This design was run with modified .lib files in place of the original ASAP7 PDK's. Gate delays, capacitances and power were changed (see the excerpt below), so these are not the results of the original ASAP7. The PDK's .lef, .gds and wire RC files are unchanged.

[src/rtl/pipe_stage_elastic_if.sv]
// Valid/ready payload channel between two pipeline stages.
// The producer takes the master modport, the consumer the slave.
interface pipe_stage_elastic_if #(
   parameter int WIDTH = 160
);
   logic             valid;
   logic             ready;
   logic [WIDTH-1:0] data;

   modport master (
      output valid,
      output data,
      input  ready
   );

   modport slave (
      input  valid,
      input  data,
      output ready
   );
endinterface

[src/rtl/pipe_stage_elastic.sv]
// Elastic inter-stage register: 2-entry skid buffer with flush,
// sticky halt flag and a saturating flush-drop counter.
module pipe_stage_elastic #(
   parameter int               WIDTH     = 160,
   parameter logic [WIDTH-1:0] FLUSH_VAL = '0,
   parameter int               HALT_BIT  = 0,
   parameter int               DROP_W    = 8
) (
   input  logic                 CLK,
   input  logic                 RST,
   pipe_stage_elastic_if.slave  up,
   pipe_stage_elastic_if.master dn,
   input  logic                 stall,
   input  logic                 flush,
   output logic [1:0]           occupancy,
   output logic                 halt,
   output logic [DROP_W-1:0]    drop_cnt
);

   typedef enum logic [1:0] {
      EMPTY = 2'd0,
      ONE   = 2'd1,
      FULL  = 2'd2
   } state_t;

   localparam logic [DROP_W+1:0] DROP_MAX =
      {2'b00, {DROP_W{1'b1}}};

   state_t            state_q;
   logic [WIDTH-1:0]  main_q;
   logic [WIDTH-1:0]  skid_q;
   logic              halt_q;
   logic [DROP_W-1:0] drop_q;
   logic              in_fire;
   logic              out_fire;
   logic [DROP_W+1:0] drop_sum;

   // in_ready depends only on registered state and local controls,
   // never on out_ready, so no combinational path crosses the stage.
   assign up.ready = !RST && !flush && !stall && (state_q != FULL);
   assign dn.valid = (state_q != EMPTY) && !flush && !stall;
   assign dn.data  = main_q;

   assign in_fire  = up.valid && up.ready;
   assign out_fire = dn.valid && dn.ready;

   assign occupancy = state_q;
   assign halt      = halt_q;
   assign drop_cnt  = drop_q;

   assign drop_sum = {2'b00, drop_q} + {{DROP_W{1'b0}}, occupancy};

   // Buffer state, flush handling, halt capture and drop counting.
   // Stall needs no branch: it masks both fires, so everything holds.
   always_ff @(posedge CLK or posedge RST) begin
      if (RST) begin
         state_q <= EMPTY;
         main_q  <= FLUSH_VAL;
         skid_q  <= FLUSH_VAL;
         halt_q  <= 1'b0;
         drop_q  <= '0;
      end else if (flush) begin
         state_q <= EMPTY;
         main_q  <= FLUSH_VAL;
         skid_q  <= FLUSH_VAL;
         if (drop_sum > DROP_MAX) drop_q <= '1;
         else                     drop_q <= drop_sum[DROP_W-1:0];
      end else begin
         if (out_fire && main_q[HALT_BIT]) halt_q <= 1'b1;
         unique case (state_q)
            EMPTY: begin
               if (in_fire) begin
                  main_q  <= up.data;
                  state_q <= ONE;
               end
            end
            ONE: begin
               if (in_fire && out_fire) begin
                  main_q <= up.data;
               end else if (in_fire) begin
                  skid_q  <= up.data;
                  state_q <= FULL;
               end else if (out_fire) begin
                  state_q <= EMPTY;
               end
            end
            FULL: begin
               if (out_fire) begin
                  main_q  <= skid_q;
                  skid_q  <= FLUSH_VAL;
                  state_q <= ONE;
               end
            end
            default: state_q <= EMPTY;
         endcase
      end
   end

endmodule
[src/flat_wrapper.sv]
// flat-port wrapper written by rule: the top's interface ports become plain ports
module pipe_stage_elastic_flat 
#(
   parameter int               WIDTH     = 160,
   parameter logic [WIDTH-1:0] FLUSH_VAL = '0,
   parameter int               HALT_BIT  = 0,
   parameter int               DROP_W    = 8
)
  (CLK, RST, stall, flush, occupancy, halt, drop_cnt, up_valid, up_data, up_ready, dn_valid, dn_data, dn_ready);
  pipe_stage_elastic_if #(.WIDTH(WIDTH)) up_i ();
  pipe_stage_elastic_if #(.WIDTH(WIDTH)) dn_i ();
  input  logic CLK;
  input  logic RST;
  input  logic stall;
  input  logic flush;
  output logic [1:0] occupancy;
  output logic halt;
  output logic [DROP_W-1:0] drop_cnt;
  input wire logic [$bits(up_i.valid)-1:0] up_valid;
  input wire logic [$bits(up_i.data)-1:0] up_data;
  output wire logic [$bits(up_i.ready)-1:0] up_ready;
  output wire logic [$bits(dn_i.valid)-1:0] dn_valid;
  output wire logic [$bits(dn_i.data)-1:0] dn_data;
  input wire logic [$bits(dn_i.ready)-1:0] dn_ready;
  assign up_i.valid = up_valid;
  assign up_i.data = up_data;
  assign up_ready = up_i.ready;
  assign dn_valid = dn_i.valid;
  assign dn_data = dn_i.data;
  assign dn_i.ready = dn_ready;
  pipe_stage_elastic #(.WIDTH(WIDTH), .FLUSH_VAL(FLUSH_VAL), .HALT_BIT(HALT_BIT), .DROP_W(DROP_W)) u_core (.CLK(CLK), .RST(RST), .up(up_i), .dn(dn_i), .stall(stall), .flush(flush), .occupancy(occupancy), .halt(halt), .drop_cnt(drop_cnt));
endmodule
[config.mk]
export PLATFORM = asap7
export DESIGN_NAME = pipe_stage_elastic_flat
export DESIGN_NICKNAME = d
export VERILOG_FILES = /design/src/rtl/pipe_stage_elastic_if.sv /design/src/rtl/pipe_stage_elastic.sv /design/src/flat_wrapper.sv
export SDC_FILE = /design/constraint.sdc
export NUM_CORES = 1
export LEC_CHECK = 0
export BC_NLDM_LIB_FILES = /design/modified/asap7sc7p5t_AO_RVT_FF_nldm_211120.lib /design/modified/asap7sc7p5t_INVBUF_RVT_FF_nldm_220122.lib /design/modified/asap7sc7p5t_OA_RVT_FF_nldm_211120.lib /design/modified/asap7sc7p5t_SIMPLE_RVT_FF_nldm_211120.lib /design/modified/asap7sc7p5t_SEQ_RVT_FF_nldm_220123.lib
export BUFFER_PORTS_ARGS = -buffer_cell BUFx4_ASAP7_75t_R
export CORE_MARGIN = 1
export CORE_UTILIZATION = 50
export CORNER = BC
export DETAILED_ROUTE_END_ITERATION = 12
export PLACE_DENSITY = 0.81
export SYNTH_ARGS = -nofsm -noshare
export SYNTH_HDL_FRONTEND = slang
export SYNTH_SLANG_ARGS = --single-unit
[constraint.sdc]
# times in ps, capacitances in fF
create_clock -name CLK -period 1470 [get_ports CLK]
set_input_delay 294 -clock CLK [delete_from_list [all_inputs] [get_ports CLK]]
set_output_delay 294 -clock CLK [all_outputs]
set_load 1 [all_outputs]
[asap7_excerpts/config.mk]
# Excerpt of asap7/config.mk
# A value set with ?= is a default, which the design's own settings replace.
export DONT_USE_CELLS          = *x1p*_ASAP7* *xp*_ASAP7*
export DONT_USE_CELLS          += SDF* ICG*
export MIN_ROUTING_LAYER       ?= M2
export MIN_CLK_ROUTING_LAYER   ?= M4
export MAX_ROUTING_LAYER       ?= M7
[asap7_excerpts/tech.lef]
# Excerpt of asap7/lef/asap7_tech_1x_201209.lef
LAYER M2
  TYPE ROUTING ;
  DIRECTION HORIZONTAL ;
  WIDTH 0.018 ;
  PITCH 0.045 0.036 ;
END M2
LAYER M3
  TYPE ROUTING ;
  DIRECTION VERTICAL ;
  PITCH 0.036 ;
  WIDTH 0.018 ;
END M3
LAYER M4
  TYPE ROUTING ;
  DIRECTION HORIZONTAL ;
  PITCH 0.048 ;
  WIDTH 0.024 ;
END M4
LAYER M5
  TYPE ROUTING ;
  DIRECTION VERTICAL ;
  PITCH 0.048 ;
  WIDTH 0.024 ;
END M5
LAYER M6
  TYPE ROUTING ;
  DIRECTION HORIZONTAL ;
  PITCH 0.064 ;
  WIDTH 0.032 ;
END M6
LAYER M7
  TYPE ROUTING ;
  DIRECTION VERTICAL ;
  PITCH 0.064 ;
  WIDTH 0.032 ;
  TYPE ROUTING ;
  DIRECTION VERTICAL ;
END M7
# Excerpt of asap7/lef/asap7sc7p5t_28_R_1x_220121a.lef
SITE asap7sc7p5t
  CLASS CORE ;
  SIZE 0.054 BY 0.270 ;
END asap7sc7p5t
[asap7_excerpts/setRC.tcl]
# Excerpt of asap7/setRC.tcl
# Resistance in kohm and capacitance in fF, per um of wire. Final timing uses extracted values instead.
set_layer_rc -layer M2 -resistance 4.62311E-02 -capacitance 1.84542E-01
set_layer_rc -layer M3 -resistance 3.63251E-02 -capacitance 1.53955E-01
set_layer_rc -layer M4 -resistance 2.03083E-02 -capacitance 1.89434E-01
set_layer_rc -layer M5 -resistance 1.93005E-02 -capacitance 1.71593E-01
set_layer_rc -layer M6 -resistance 1.18619E-02 -capacitance 1.76146E-01
set_layer_rc -layer M7 -resistance 1.25311E-02 -capacitance 1.47030E-01
set_wire_rc -signal -resistance 3.23151E-02 -capacitance 1.73323E-01
set_wire_rc -clock -resistance 5.13971E-02 -capacitance 1.44549E-01
[asap7_excerpts/modified/cells.lib]
/* Modified .lib (not the original ASAP7 values) */
/* Excerpt of the modified library that the flow read. Cells: for some kinds of gate, the type with
   the most total area after synthesis (run 1). Some cells of the worst setup path after synthesis
   (run 1) are included. Some of that path's arcs have their delay table, with only the index points
   near the path's slews and loads. Of an arc's conditions, only those that set its delay on the
   path are kept. Further tables are examples, with their first few index points only. Units and
   nominal conditions, the same in each file, are given once. Other cells, attributes and tables are
   omitted. */
/* /design/modified/asap7sc7p5t_AO_RVT_FF_nldm_211120.lib (modified) */
library (asap7sc7p5t_AO_RVT_FF_nldm_211120) {
  delay_model : table_lookup;
  capacitive_load_unit (1,ff);
  leakage_power_unit : "1pW";
  time_unit : "1ps";
  voltage_unit : "1V";
  nom_voltage : 0.77;
  lu_table_template (delay_template_7x7_x1) {
    variable_1 : input_net_transition;
    variable_2 : total_output_net_capacitance;
  }
  power_lut_template (power_template_7x7_x1) {
    variable_1 : input_transition_time;
    variable_2 : total_output_net_capacitance;
  }
  cell (AO221x1_ASAP7_75t_R) {
    area : 0.1458;
    leakage_power () {
      value : 92.3846;
    }
    pin (Y) {
      direction : output;
      function : "(A1 * A2) + (B1 * B2) + (C)";
      max_capacitance : 46.08;
      timing () {
        related_pin : "A1";
        timing_sense : positive_unate;
        timing_type : combinational;
        cell_rise (delay_template_7x7_x1) {
          index_1 ("5, 10");
          index_2 ("0.72, 1.44, 2.88");
          values ( \
            "25.2672, 28.5097, 34.082", \
            "26.966, 30.2129, 35.8017" \
          );
        }
      }
      internal_power () {
        related_pin : "C";
        when : "(!A1 * !A2 * !B1 * !B2)";
        rise_power (power_template_7x7_x1) {
          index_1 ("5, 10");
          index_2 ("0.72, 1.44, 2.88");
          values ( \
            "0.122634, 0.127547, 0.133005", \
            "0.119037, 0.123719, 0.128014" \
          );
        }
      }
    }
    pin (A1) {
      direction : input;
      capacitance : 0.671229;
      rise_capacitance : 0.661606;
      fall_capacitance : 0.671229;
    }
    pin (A2) {
      direction : input;
      capacitance : 0.627471;
      rise_capacitance : 0.623831;
      fall_capacitance : 0.627471;
    }
    pin (B1) {
      direction : input;
      capacitance : 0.730157;
      rise_capacitance : 0.730139;
      fall_capacitance : 0.730157;
    }
    pin (B2) {
      direction : input;
      capacitance : 0.68811;
      rise_capacitance : 0.68811;
      fall_capacitance : 0.681614;
    }
    pin (C) {
      direction : input;
      capacitance : 0.684047;
      rise_capacitance : 0.674161;
      fall_capacitance : 0.684047;
    }
  }
}
/* /design/modified/asap7sc7p5t_INVBUF_RVT_FF_nldm_220122.lib (modified) */
library (asap7sc7p5t_INVBUF_RVT_FF_nldm_211120) {
  lu_table_template (delay_template_7x7_x1) {
    variable_1 : input_net_transition;
    variable_2 : total_output_net_capacitance;
  }
  cell (BUFx2_ASAP7_75t_R) {
    area : 0.0729;
    leakage_power () {
      value : 82.6297;
    }
    pin (Y) {
      direction : output;
      function : "A";
      max_capacitance : 92.16;
    }
    pin (A) {
      direction : input;
      capacitance : 0.865563;
      rise_capacitance : 0.865563;
      fall_capacitance : 0.865059;
    }
  }
  cell (BUFx5_ASAP7_75t_R) {
    area : 0.11664;
    pin (Y) {
      direction : output;
      function : "A";
      max_capacitance : 184.32;
      timing () {
        related_pin : "A";
        timing_sense : positive_unate;
        timing_type : combinational;
        cell_rise (delay_template_7x7_x1) {
          index_1 ("5, 10, 20");
          index_2 ("5.76, 11.52");
          values ( \
            "28.3921, 34.3247", \
            "30.7891, 36.7241", \
            "35.7848, 41.7122" \
          );
        }
      }
    }
    pin (A) {
      direction : input;
      capacitance : 1.0404;
      rise_capacitance : 1.04002;
      fall_capacitance : 1.0404;
    }
  }
  cell (INVx1_ASAP7_75t_R) {
    area : 0.04374;
    leakage_power () {
      value : 49.9028;
    }
    pin (Y) {
      direction : output;
      function : "!A";
      max_capacitance : 46.08;
      timing () {
        related_pin : "A";
        timing_sense : negative_unate;
        timing_type : combinational;
        cell_fall (delay_template_7x7_x1) {
          index_1 ("10, 20, 40");
          index_2 ("2.88, 5.76");
          values ( \
            "15.6902, 24.8049", \
            "19.8153, 29.3239", \
            "25.7981, 37.6049" \
          );
        }
      }
    }
    pin (A) {
      direction : input;
      capacitance : 0.799948;
      rise_capacitance : 0.799903;
      fall_capacitance : 0.799948;
    }
  }
}
/* /design/modified/asap7sc7p5t_OA_RVT_FF_nldm_211120.lib (modified) */
library (asap7sc7p5t_OA_RVT_FF_nldm_211120) {
  lu_table_template (delay_template_7x7_x1) {
    variable_1 : input_net_transition;
    variable_2 : total_output_net_capacitance;
  }
  power_lut_template (power_template_7x7_x1) {
    variable_1 : input_transition_time;
    variable_2 : total_output_net_capacitance;
  }
  cell (OA211x2_ASAP7_75t_R) {
    area : 0.11664;
    pin (Y) {
      direction : output;
      function : "(A1 * B * C) + (A2 * B * C)";
      max_capacitance : 92.16;
      timing () {
        related_pin : "C";
        timing_sense : positive_unate;
        timing_type : combinational;
        when : "(A1 * A2 * B)";
        cell_fall (delay_template_7x7_x1) {
          index_1 ("20, 40");
          index_2 ("1.44, 2.88");
          values ( \
            "48.566, 53.0083", \
            "59.3499, 63.7953" \
          );
        }
      }
    }
    pin (A1) {
      direction : input;
      capacitance : 0.681869;
      rise_capacitance : 0.676165;
      fall_capacitance : 0.681869;
    }
    pin (A2) {
      direction : input;
      capacitance : 0.718728;
      rise_capacitance : 0.718284;
      fall_capacitance : 0.718728;
    }
    pin (B) {
      direction : input;
      capacitance : 0.550641;
      rise_capacitance : 0.550641;
      fall_capacitance : 0.542167;
    }
    pin (C) {
      direction : input;
      capacitance : 0.563549;
      rise_capacitance : 0.563549;
      fall_capacitance : 0.553319;
    }
  }
  cell (OA21x2_ASAP7_75t_R) {
    area : 0.10206;
    leakage_power () {
      value : 105.37;
    }
    pin (Y) {
      direction : output;
      function : "(A1 * B) + (A2 * B)";
      max_capacitance : 92.16;
      internal_power () {
        related_pin : "B";
        when : "(!A1 * A2)";
        rise_power (power_template_7x7_x1) {
          index_1 ("5, 10, 20");
          index_2 ("1.44, 2.88, 5.76");
          values ( \
            "0.179091, 0.187379, 0.196615", \
            "0.174225, 0.181962, 0.191689", \
            "0.170302, 0.175839, 0.17925" \
          );
        }
      }
    }
    pin (A1) {
      direction : input;
      capacitance : 0.77913;
      rise_capacitance : 0.768751;
      fall_capacitance : 0.77913;
    }
    pin (A2) {
      direction : input;
      capacitance : 0.817097;
      rise_capacitance : 0.817097;
      fall_capacitance : 0.81701;
    }
    pin (B) {
      direction : input;
      capacitance : 0.801764;
      rise_capacitance : 0.801764;
      fall_capacitance : 0.792858;
    }
  }
}
/* /design/modified/asap7sc7p5t_SIMPLE_RVT_FF_nldm_211120.lib (modified) */
library (asap7sc7p5t_SIMPLE_RVT_FF_nldm_250407) {
  lu_table_template (delay_template_7x7) {
    variable_1 : input_net_transition;
    variable_2 : total_output_net_capacitance;
  }
  cell (AND3x1_ASAP7_75t_R) {
    area : 0.08748;
    cell_leakage_power : 59.3237;
    leakage_power () {
      value : 59.3237;
    }
    pin (Y) {
      direction : output;
      function : "(A * B * C)";
      max_capacitance : 46.08;
      timing () {
        related_pin : "A";
        timing_sense : positive_unate;
        timing_type : combinational;
        cell_rise (delay_template_7x7) {
          index_1 ("5, 10");
          index_2 ("0.72, 1.44, 2.88");
          values ( \
            "19.4016, 22.5549, 27.9393", \
            "20.9484, 24.0841, 29.4601" \
          );
        }
      }
    }
    pin (A) {
      direction : input;
      capacitance : 0.895051;
      rise_capacitance : 0.893818;
      fall_capacitance : 0.895051;
    }
    pin (B) {
      direction : input;
      capacitance : 0.839052;
      rise_capacitance : 0.839052;
      fall_capacitance : 0.823748;
    }
    pin (C) {
      direction : input;
      capacitance : 0.884221;
      rise_capacitance : 0.884221;
      fall_capacitance : 0.867865;
    }
  }
  cell (FAx1_ASAP7_75t_R) {
    area : 0.20412;
    cell_leakage_power : 162.882;
    leakage_power () {
      value : 162.882;
    }
    pin (CON) {
      direction : output;
      function : "(!A * !B) + (!A * !CI) + (!B * !CI)";
      max_capacitance : 46.08;
      timing () {
        related_pin : "A";
        timing_sense : negative_unate;
        timing_type : combinational;
        cell_rise (delay_template_7x7) {
          index_1 ("5, 10, 20");
          index_2 ("0.72, 1.44, 2.88");
          values ( \
            "15.3102, 19.4303, 27.5799", \
            "16.7864, 20.9204, 29.0942", \
            "19.4868, 23.6205, 31.8149" \
          );
        }
      }
    }
    pin (SN) {
      direction : output;
      function : "(A * B * !CI) + (A * !B * CI) + (!A * B * CI) + (!A * !B * !CI)";
      max_capacitance : 46.08;
    }
    pin (A) {
      direction : input;
      capacitance : 2.88102;
      rise_capacitance : 2.88102;
      fall_capacitance : 2.87837;
    }
    pin (B) {
      direction : input;
      capacitance : 3.16119;
      rise_capacitance : 3.15658;
      fall_capacitance : 3.16119;
    }
    pin (CI) {
      direction : input;
      capacitance : 2.32832;
      rise_capacitance : 2.32515;
      fall_capacitance : 2.32832;
    }
  }
  cell (NAND2x1_ASAP7_75t_R) {
    area : 0.08748;
    cell_leakage_power : 72.2926;
    leakage_power () {
      value : 72.2926;
    }
    pin (Y) {
      direction : output;
      function : "(!A) + (!B)";
      max_capacitance : 46.08;
      timing () {
        related_pin : "A";
        timing_sense : negative_unate;
        timing_type : combinational;
        cell_rise (delay_template_7x7) {
          index_1 ("5, 10");
          index_2 ("0.72, 1.44");
          values ( \
            "11.8651, 14.9285", \
            "14.3728, 17.4545" \
          );
        }
      }
    }
    pin (A) {
      direction : input;
      capacitance : 1.26241;
      rise_capacitance : 1.26241;
      fall_capacitance : 1.22301;
    }
    pin (B) {
      direction : input;
      capacitance : 1.26424;
      rise_capacitance : 1.26236;
      fall_capacitance : 1.26424;
    }
  }
  cell (NOR2x1_ASAP7_75t_R) {
    area : 0.08748;
    cell_leakage_power : 53.6713;
    leakage_power () {
      value : 53.6713;
    }
    pin (Y) {
      direction : output;
      function : "(!A * !B)";
      max_capacitance : 46.08;
      timing () {
        related_pin : "A";
        timing_sense : negative_unate;
        timing_type : combinational;
        cell_rise (delay_template_7x7) {
          index_1 ("5, 10, 20");
          index_2 ("0.72, 1.44");
          values ( \
            "8.30596, 10.6185", \
            "9.79789, 12.1842", \
            "11.72, 14.5651" \
          );
        }
      }
    }
    pin (A) {
      direction : input;
      capacitance : 1.48164;
      rise_capacitance : 1.43174;
      fall_capacitance : 1.48164;
    }
    pin (B) {
      direction : input;
      capacitance : 1.5017;
      rise_capacitance : 1.5017;
      fall_capacitance : 1.49903;
    }
  }
  cell (OR3x1_ASAP7_75t_R) {
    area : 0.08748;
    cell_leakage_power : 83.7277;
    leakage_power () {
      value : 83.7277;
    }
    pin (Y) {
      direction : output;
      function : "(A) + (B) + (C)";
      max_capacitance : 46.08;
      timing () {
        related_pin : "A";
        timing_sense : positive_unate;
        timing_type : combinational;
        cell_rise (delay_template_7x7) {
          index_1 ("5, 10, 20");
          index_2 ("0.72, 1.44, 2.88");
          values ( \
            "8.78727, 10.6182, 14.0499", \
            "10.0251, 11.8584, 15.2967", \
            "11.716, 13.5756, 17.061" \
          );
        }
      }
    }
    pin (A) {
      direction : input;
      capacitance : 0.843267;
      rise_capacitance : 0.843267;
      fall_capacitance : 0.841682;
    }
    pin (B) {
      direction : input;
      capacitance : 0.791011;
      rise_capacitance : 0.775883;
      fall_capacitance : 0.791011;
    }
    pin (C) {
      direction : input;
      capacitance : 0.833686;
      rise_capacitance : 0.81678;
      fall_capacitance : 0.833686;
    }
  }
  cell (TIEHIx1_ASAP7_75t_R) {
    area : 0.04374;
    cell_leakage_power : 1.19349;
    leakage_power () {
      value : 1.19349;
    }
    pin (H) {
      direction : output;
      function : "1";
    }
  }
  cell (XNOR2x2_ASAP7_75t_R) {
    area : 0.16038;
    cell_leakage_power : 148.19;
    leakage_power () {
      value : 148.19;
    }
    pin (Y) {
      direction : output;
      function : "(A * B) + (!A * !B)";
      max_capacitance : 92.16;
      timing () {
        related_pin : "A";
        timing_sense : non_unate;
        timing_type : combinational;
        cell_rise (delay_template_7x7) {
          index_1 ("5, 10, 20");
          index_2 ("1.44, 2.88, 5.76");
          values ( \
            "22.3941, 24.8429, 29.2394", \
            "23.642, 26.0966, 30.4886", \
            "25.8259, 28.2774, 32.6808" \
          );
        }
      }
    }
    pin (A) {
      direction : input;
      capacitance : 1.10388;
      rise_capacitance : 1.09735;
      fall_capacitance : 1.10388;
    }
    pin (B) {
      direction : input;
      capacitance : 1.03463;
      rise_capacitance : 1.03463;
      fall_capacitance : 0.936581;
    }
  }
}
/* /design/modified/asap7sc7p5t_SEQ_RVT_FF_nldm_220123.lib (modified) */
library (asap7sc7p5t_SEQ_RVT_FF_nldm_220123) {
  lu_table_template (delay_template_7x7) {
    variable_1 : input_net_transition;
    variable_2 : total_output_net_capacitance;
  }
  power_lut_template (passive_power_template_7x1) {
    variable_1 : input_transition_time;
  }
  cell (DFFASRHQNx1_ASAP7_75t_R) {
    area : 0.37908;
    leakage_power () {
      value : 146.817;
    }
    pin (QN) {
      direction : output;
      function : "IQN";
      max_capacitance : 46.08;
      timing () {
        related_pin : "CLK";
        timing_sense : non_unate;
        timing_type : rising_edge;
        cell_rise (delay_template_7x7) {
          index_1 ("5, 10, 20");
          index_2 ("0.72, 1.44");
          values ( \
            "32.8801, 36.0235", \
            "34.2285, 37.3809", \
            "36.6385, 39.7912" \
          );
        }
      }
    }
    pin (CLK) {
      direction : input;
      capacitance : 0.62894;
      rise_capacitance : 0.62894;
      fall_capacitance : 0.628698;
      internal_power () {
        when : "(!D * !RESETN * !SETN * !QN)";
        rise_power (passive_power_template_7x1) {
          index_1 ("5, 10, 20");
          values ( \
            "0.317775, 0.313177, 0.308723" \
          );
        }
      }
    }
    pin (D) {
      direction : input;
      capacitance : 0.779286;
      rise_capacitance : 0.779286;
      fall_capacitance : 0.775639;
    }
    pin (RESETN) {
      direction : input;
      capacitance : 1.00364;
      rise_capacitance : 1.00364;
      fall_capacitance : 1.00038;
    }
    pin (SETN) {
      direction : input;
      capacitance : 1.45558;
      rise_capacitance : 1.45264;
      fall_capacitance : 1.45558;
    }
    ff (IQN,IQNN) {
      clear : "!SETN";
      clocked_on : "CLK";
      next_state : "!D";
      preset : "!RESETN";
    }
  }
}
The following results are with the modified .lib, not the original.
[Cells and area after synthesis (run 1), for the excerpt's cell types]
Cells by type
  DFFASRHQNx1: number 331, area 125.475 sq um
  AO221x1: number 162, area 23.620 sq um
  OA21x2: number 164, area 16.738 sq um
  INVx1: number 338, area 14.784 sq um
  AND3x1: number 161, area 14.084 sq um
  BUFx2: number 87, area 6.342 sq um
  NAND2x1: number 7, area 0.612 sq um
  OR3x1: number 6, area 0.525 sq um
  OA211x2: number 4, area 0.467 sq um
  XNOR2x2: number 2, area 0.321 sq um
  NOR2x1: number 3, area 0.262 sq um
  FAx1: number 1, area 0.204 sq um
  BUFx5: number 1, area 0.117 sq um
  TIEHIx1: number 1, area 0.044 sq um
  types not in the excerpt (15): number 219, area 20.441 sq um
  all cells: number 1487, area 224.036 sq um

[Cell delays on the worst setup path before layout (run 1)]
No wires, ideal clock.
Start of the path
  kind: input to output
  arrival at the input port: 294.0 ps
Arc by arc
  BUFx5: pins A->Y, edges rise->rise, slew at the input 0.0 ps, load capacitance 9.64 fF, arc delay 30.0 ps, output arrival 324.0 ps
  INVx1: pins A->Y, edges rise->fall, slew at the input 26.5 ps, load capacitance 4.18 fF, arc delay 26.4 ps, output arrival 350.4 ps
  OA211x2: pins C->Y, edges fall->fall, slew at the input 35.2 ps, load capacitance 1.78 fF, arc delay 57.8 ps, output arrival 408.2 ps
At the end point
  arrival time: 408.2 ps
  data required time: 1176.0 ps
  setup slack: 767.8 ps

The following results are with the modified .lib, not the original.
==> flow_summary.toml, run 1 <==
[job]
drv_cap = 0

[power_and_ir_drop]
swShare = 0.345
power_switching_uw = 258
p_clk_frac = 0.344
power_density_nw_per_um2 = 2710
ir_worst_vdd_v = 0.00117
p_leak_nw = 112
comb_power_share = 0.260
finalPower_uw = 750
p_int_uw = 491
seq_power_share = 0.395

[setup_path]
rr_worst_depth = 6
critPathArrivalTime_ps = 473
crit_path_start_kind = "input port"
cp-end-kind = "output port"
reg2reg_slack_ps = 947
reg2reg_from = "u_core.occupancy[1]"
cp.required_ps = 1176
rr_endpoint = "u_core.dn.data[97]"
crit_type = "in -> out"
cp_max_fo = 11

[die]
dieArea_um2 = 537
ios = 339
rows = 78
start_util = 0.504
fp.dieH_um = 23.2
die_w_um = 23.2
fp.coreArea_um2 = 445

[global_route]
overflow = 0
grt_pass1_wl_um = 8130
grt_pass1_vias = 15200
grt_start_max_net_pins = 164
grt_use_total = 0.116

[clock_network]
cts.sinks = 331
clk_pin_slew_ps = 26
cts-buffers-inserted = 31
postCtsResizedCells = 0
hold_buffers = 0
post-cts-setup-buffers = 0
cts_tree = "done"
clockBufferDepth = 3
clk_latency_ps = 150
h-tree-depth = 1
cts-root-buf = "BUFx4"

[sta]
finalSetupTns_ps = 0
finalSetupViolations = 0
hold_viol = 0
relSlewSlack = -0.496
tightest_slew_ps = 479
skew_ps = 12.7
period_minus_slack_ps = 767
fin_crit_sh = 0.522
fmax_ghz = 1.30
drv_slew = 64
grt_setup_unrepaired = "false"

[placement]
port-buffer-count = 338
gp_congestion = 0.554
dp_hpwl_um = 3470
place_area_um2 = 269

[synthesis]
yosys_warnings = 1
ys_ff_latch = 331
syn-cell-area_um2 = 224
ys_seq_area_frac = 0.560
yosysUniqueCellTypes = 29
syn_inst = 1487
synth.avg_cell_area_um2 = 0.151

[routing]
drcViolationCount = 0
wl_m4_um = 962
dr.first_iter.drc_count = 617
firstDrtPassIters = 5
wl_m2_um = 1630
via_count = 17200
wirelength_um = 5340
vias_per_cell = 7.64
wl_m3_um = 2470
wl_per_cell_um = 2.37
ant_nets = 0

[outcome]
violations = "slew limit"
status = "finished, violations left"

[finish]
area_growth_pct = 23.5
final_layout_size_suffix_gt1_frac = 0.275
fill_cells = 2156
utilization = 0.622
diodes = 0
nets = 2245
multiInputGateArea_um2 = 73.3
final-seq-area_um2 = 125
fin_area_um2 = 277

[min_path]
hold_depth = 1
hold_class = "reg -> reg"
holdPathEnd = "u_core.drop_cnt[7]"
min_from = "u_core.drop_cnt[7]"
[per-layer routing]
layer | vias to the layer above | share of wire | GRT usage
M2 | 9270 | 0.31 | 0.277
M5 | 6 | 0.048 | 0.0327
M1 | 5865 | - | -
M7 | - | 0 | 0
M3 | 1828 | 0.46 | 0.223
M6 | 0 | 0.0017 | 0.00185
M4 | 250 | 0.18 | 0.0395
[critical path, stage by stage]
cell and delay, ps:
BUFx4 39, INVx1 37, OA211x2 66, BUFx4 36
[worst max-delay path by stage]
| stage | start | to | cells after the start |
|---|---|---|---|
| floorplan | RST | u_core.dn.data[0] | 1 |
| global placement | flush | u_core.dn.data[46] | 8 |
| detailed placement | flush | u_core.dn.data[42] | 8 |
| CTS | flush | dn_valid | 4 |
| global route | flush | dn_valid | 4 |
| finish | flush | dn_valid | 4 |
[Yosys cell counts, drive strengths merged]
library cell / count / area (um2)
AND2: 4 / 0.408
AND3: 162 / 14.3
AO21: 165 / 14.4
AO221: 162 / 23.6
AOI21: 2 / 0.233
AOI221: 1 / 0.204
BUF: 126 / 10.5
DFFASRHQN: 331 / 125
FA: 1 / 0.204
INV: 339 / 14.9
NAND2: 7 / 0.612
NAND3: 1 / 0.160
NOR2: 3 / 0.262
NOR3: 1 / 0.160
OA21: 164 / 16.7
OA211: 4 / 0.467
OAI21: 2 / 0.233
OR2: 2 / 0.175
OR3: 6 / 0.525
OR4: 1 / 0.102
TIEHI: 1 / 0.0437
XNOR2: 2 / 0.321
[power groups by stage]
stage / clock (mW) / sequential (mW) / combinational [mW]
after floorplan: 0 / 0.312 / 0.126
after global placement: 0 / 0.303 / 0.192
after detailed placement: 0 / 0.304 / 0.193
after CTS: 0.260 / 0.296 / 0.194
after global routing: 0.270 / 0.298 / 0.203
final: 0.258 / 0.296 / 0.195
[metrics by stage]
step / cells / setup slack (ps) / hold WS [ps]
2_1_floorplan: 1817 / 63.8 / 45.0
3_3_place_gp: 2201 / 700 / 46.4
3_5_place_dp: 2201 / 696 / 47.0
4_1_cts: 2255 / 703 / 47.0
5_1_grt: 2255 / 697 / 48.6
6_report: 2255 / 703 / 47.7
[state kept, by name, indices dropped and copies added, names as in the netlist]
name	count
u_core.dn.data	160
u_core.drop_cnt	8
u_core.halt	1
u_core.occupancy	2
u_core.skid_q	160
[placed cells by master, fill, tap and decap left out, types with 7 or more instances in the layout]
cell type    Yosys  layout
AND3x1         161     161
AO221x1        162     160
DFFASRHQNx1    331     331
TIEHIx1          1     331
BUFx4            0     341
INVx1          338     349
AO21x1         165     165
BUFx8            0      34
NAND2x1          7       7
BUFx6f          12      12
OA21x2         164     164
BUFx3           25       8
[cell type report]
cell class / instances / share of cell area
clock buffer: 41 / 0.0247
clock inverter: 13 / 0.00306
inverter: 339 / 0.0538
multi-input combinational: 690 / 0.265
sequential: 331 / 0.453
tap: 156 / 0.0164
tie: 331 / 0.0523
timing repair buffer: 354 / 0.131
[logic make-up after synthesis]
logic type      Yosys count  synth area share
simple gates            187            0.0745
xor+xnor                  2           0.00143
compound gates          500             0.250
flops                   331             0.560
other cells               1          0.000195
fa+ha+maj                 1          0.000911
buf+inv                 465             0.113
Power figures use the tool's default switching activity.
==> inputs of run 2 (changes only) <==
- PLACE_DENSITY: 0.81 -> 0.84
- clock period: 1470 -> 675 ps (I/O delays scaled with it)
The following results are with the modified .lib, not the original.
==> flow_summary.toml, run 2 (synthesis gave the netlist of run 1 again) <==
[global_route]
grt_use_total = 0.116
grt_pass1_vias = 15600
grt_pass1_wl_um = 8210
grt_start_max_net_pins = 106
overflow = 0

[clock_network]
cts-root-buf = "BUFx4"
h-tree-depth = 1
clk_latency_ps = 150
post-cts-setup-buffers = 0
postCtsResizedCells = 0
clockBufferDepth = 3
hold_buffers = 0
cts_tree = "done"
cts.sinks = 331
clk_pin_slew_ps = 26
cts-buffers-inserted = 30

[sta]
finalSetupTns_ps = 0
relSlewSlack = 0.0625
fmax_ghz = 2.06
skew_ps = 13.0
grt_setup_unrepaired = "false"
drv_slew = 0
fin_crit_sh = 0.718
tightest_slew_ps = 300
period_minus_slack_ps = 485
hold_viol = 0
finalSetupViolations = 0

[die]
fp.coreArea_um2 = 445
start_util = 0.504
rows = 78
ios = 339
fp.dieH_um = 23.2
dieArea_um2 = 537
die_w_um = 23.2

[setup_path]
cp.required_ps = 540
cp_slowest_stage_delay_ps = 62
crit_type = "reg -> out"
cp_common_cell = "NAND2x1"
rr_endpoint = "u_core.dn.data[34]"
rr_worst_depth = 6
crit_family = "buffers and inverters"
path_buf_inv = 3
cp-end-kind = "output port"
crit_slowest_cell = "DFFASRHQNx1"
crit_path_start_kind = "register"
worstPathCellList = "INVx3, NAND2x1, NAND2x1, INVx1, BUFx4"
critPathArrivalTime_ps = 350
reg2reg_slack_ps = 261
cp_max_fo = 6
reg2reg_from = "u_core.occupancy[1]"

[finish]
mostFrequentLayoutCells = "INVx1, BUFx4, DFFASRHQNx1, TIEHIx1, AO21x1"
diodes = 0
final_common_cell = "INVx1"
multiInputGateArea_um2 = 73.3
nets = 2261
area_growth_pct = 24.3
instances_no_fill = 2272
final_layout_size_suffix_gt1_frac = 0.279
fill_cells = 2054
final-seq-area_um2 = 125

[routing]
wl_per_cell_um = 2.33
via_count = 17100
ant_nets = 0
dr.first_iter.drc_count = 611
firstDrtPassIters = 7
vias_per_cell = 7.51
drcViolationCount = 0
wirelength_um = 5290

[power_and_ir_drop]
ir_worst_vdd_v = 0.00243
power_density_nw_per_um2 = 5820
p_leak_nw = 114

[placement]
dp_hpwl_um = 3610
dp.cells = 2218
gp_congestion = 0.556
port-buffer-count = 338

[min_path]
min_from = "flush"
hold_class = "in -> reg"
hold_depth = 2
holdPathEnd = "u_core.occupancy[0]"

[job]
drv_cap = 0

[outcome]
status = "finished clean"
[run 2: routing by layer]
metal,routed length [um],GRT usage,vias to the layer above
M1,-,-,5898
M2,1520,0.272,8901
M3,2500,0.228,2008
M4,1050,0.0460,259
M5,215,0.0275,0
M6,0,0,0
M7,0,0,-
[run 2: worst register-to-register path, delay by kind of cell (launching register included)]
family                 cells  stage delay, ps
flip-flops                 1              62
AND/OR/NAND/NOR            2             114
buffers and inverters      2             140
AO/OA/AOI/OAI              2              76
[run 2: per-stage QoR]
stage	util	setup slack [ps]	instance area (um2)	hold WS (ps)	total power, mW
finish	0.626	190	278	23.0	1.62
global route	0.626	173	278	12.0	1.67
CTS	0.626	184	278	15.9	1.62
detailed placement	0.610	176	271	48.5	1.08
global placement	0.610	183	271	46.5	1.08
floorplan	-	172	239	45.0	0.938
[run 2: worst max-delay path by stage]
stage | startpoint | end | slack (ps) | cells past startpoint
CTS | u_core.occupancy[1] | up_ready | 184 | 5
global placement | flush | u_core.skid_q[45] | 183 | 7
detailed placement | flush | u_core.skid_q[49] | 176 | 6
floorplan | RST | u_core.dn.data[0] | 172 | 1
global route | u_core.occupancy[1] | up_ready | 173 | 5
finish | u_core.occupancy[1] | up_ready | 190 | 5
[run 2: cell type report]
type                    instances  area share
flip-flops and latches        331       0.451
clock inverters                15     0.00236
tie cells                     331      0.0520
clock buffers                  39      0.0235
multi-input cells             690       0.263
well taps                     156      0.0163
inverters                     339      0.0539
repair buffers                371       0.138
[run 2: power by group]
part           switching (mW)  internal (mW)
logic                   0.226          0.201
clock network           0.301          0.245
registers              0.0320          0.613
total                   0.559           1.06
==> inputs of run 3 (changes only) <==
- clock period: 675 -> 430 ps (I/O delays scaled with it)
The following results are with the modified .lib, not the original.
==> flow_summary.toml, run 3 (synthesis gave the netlist of run 1 again) <==
[outcome]
status = "finished clean"

[finish]
instances_no_fill = 2617
final_layout_size_suffix_gt1_frac = 0.383
nets = 2605
fill_cells = 1758
area_growth_pct = 36.2
final-seq-area_um2 = 125
multiInputGateArea_um2 = 73.3
mostFrequentLayoutCells = "INVx1, BUFx4, DFFASRHQNx1, TIEHIx1, BUFx2"
diodes = 0
final_common_cell = "INVx1"

[die]
start_util = 0.504
fp.coreArea_um2 = 445
die_w_um = 23.2
rows = 78
fp.dieH_um = 23.2
ios = 339
dieArea_um2 = 537

[clock_network]
cts-buffers-inserted = 30
clockBufferDepth = 3
clk_pin_slew_ps = 27
cts-root-buf = "BUFx4"
clk_latency_ps = 150
cts_tree = "done"
cts.sinks = 331
h-tree-depth = 1

[setup_path]
cp-end-kind = "output port"
cp_max_fo = 6
crit_type = "reg -> out"
critPathArrivalTime_ps = 324
crit_path_start_kind = "register"
cp.required_ps = 344

[global_route]
busiest_layer = "M2"
overflow = 0
use_m2 = 0.295
grt_start_max_net_pins = 80
grt_use_total = 0.131
use_m3 = 0.273
grt_pass1_wl_um = 9240
grt_pass1_vias = 17500
use_m4 = 0.0440

[routing]
dr.first_iter.drc_count = 822
vias_per_cell = 7.39
wirelength_um = 6160
wl_m3_um = 3070
via_count = 19300
wl_m2_um = 1770
wl_m4_um = 1090
ant_nets = 0
drcViolationCount = 0
wl_per_cell_um = 2.35
firstDrtPassIters = 4

[sta]
whs_ps = 8.11
period_minus_slack_ps = 410
grt_setup_unrepaired = "false"
drv_slew = 0
hold_viol = 0
tightest_slew_ps = 289
skew_ps = 12.8
finalSetupTns_ps = 0
fin_crit_sh = 0.953
fin_ws_ps = 20.2
relSlewSlack = 0.0962
finalSetupViolations = 0
fmax_ghz = 2.44

[placement]
gp_congestion = 0.567
dp_hpwl_um = 3760
port-buffer-count = 338
dpl_worst_slack_ps = 33.5
dp.cells = 2235

[min_path]
hold_class = "in -> reg"

[power_and_ir_drop]
comb_power_share = 0.280
swShare = 0.346
power_density_nw_per_um2 = 8800
seq_power_share = 0.378
power_switching_uw = 929
ir_worst_vdd_v = 0.00476
p_int_mw = 1.76
p_clk_frac = 0.342
p_leak_nw = 130

[job]
drv_cap = 0
## run 3: cell count changes in the layout (fill, tap and decap cells not counted), sizes merged
| cell | delta |
|---|---|
| BUF | +350 |
| INV | -5 |
## run 3: routing by layer
metal / part of all wire / vias up
M1: - / 6587
M2: 0.29 / 10100
M3: 0.50 / 2303
M4: 0.18 / 297
M5: 0.039 / 2
M6: 0 / 0
M7: 0 / -
## run 3: through the flow
step / utilization / cell area, um2 / total power, mW
5_1_grt: 0.686 / 305 / 2.75
6_report: 0.686 / 305 / 2.68
2_1_floorplan: - / 239 / 1.47
4_1_cts: 0.683 / 304 / 2.66
3_5_place_dp: 0.615 / 273 / 1.70
3_3_place_gp: 0.615 / 273 / 1.70
## run 3: final cells by class
class,instances,area share
multi-input cells,690,0.240
clock buffers,45,0.0245
inverters,339,0.0492
flip-flops and latches,331,0.411
well taps,156,0.0149
tie cells,331,0.0474
clock inverters,10,0.00153
repair buffers,715,0.211
## run 3: worst paths after layout
check / slack [ps] / startpoint / end / depth (start not counted)
setup / recovery: 20 / u_core.occupancy[1] / up_ready / 5
hold / removal: 8 / up_data[68] / u_core.skid_q[68] / 4
setup reg to reg: 45 / u_core.occupancy[0] / u_core.dn.data[96] / 5
hold reg to reg: 50 / u_core.drop_cnt[7] / u_core.drop_cnt[7] / 1
max in group asynchronous: 202 / RST / u_core.dn.data[54] / 5
min in group asynchronous: 27 / RST / u_core.halt / 4
## run 3: what timing repair did
action / CTS / global route
hold endpoints to repair: 394 / 20
pin swaps: 0 / 0
setup buffers: 2 / 0
hold buffers: 305 / 20
setup endpoints to repair: 2 / 1
resized for setup: 0 / 1
## run 3: power by group through the flow
stage                     logic (mW)  registers [mW]  clock network [mW]
after CTS                      0.735            1.01               0.918
after detailed placement       0.666            1.04                   0
after floorplan                0.430            1.04                   0
final                          0.752            1.01               0.918
after global routing           0.779            1.02               0.953
after global placement         0.660            1.04                   0
## run 3: worst max-delay path, cell delays in order, from the launching register on
cell,delay (ps)
DFFASRHQNx1,49
INVx3,22
NAND2x1,24
NAND2x1,30
INVx1,13
BUFx4,34
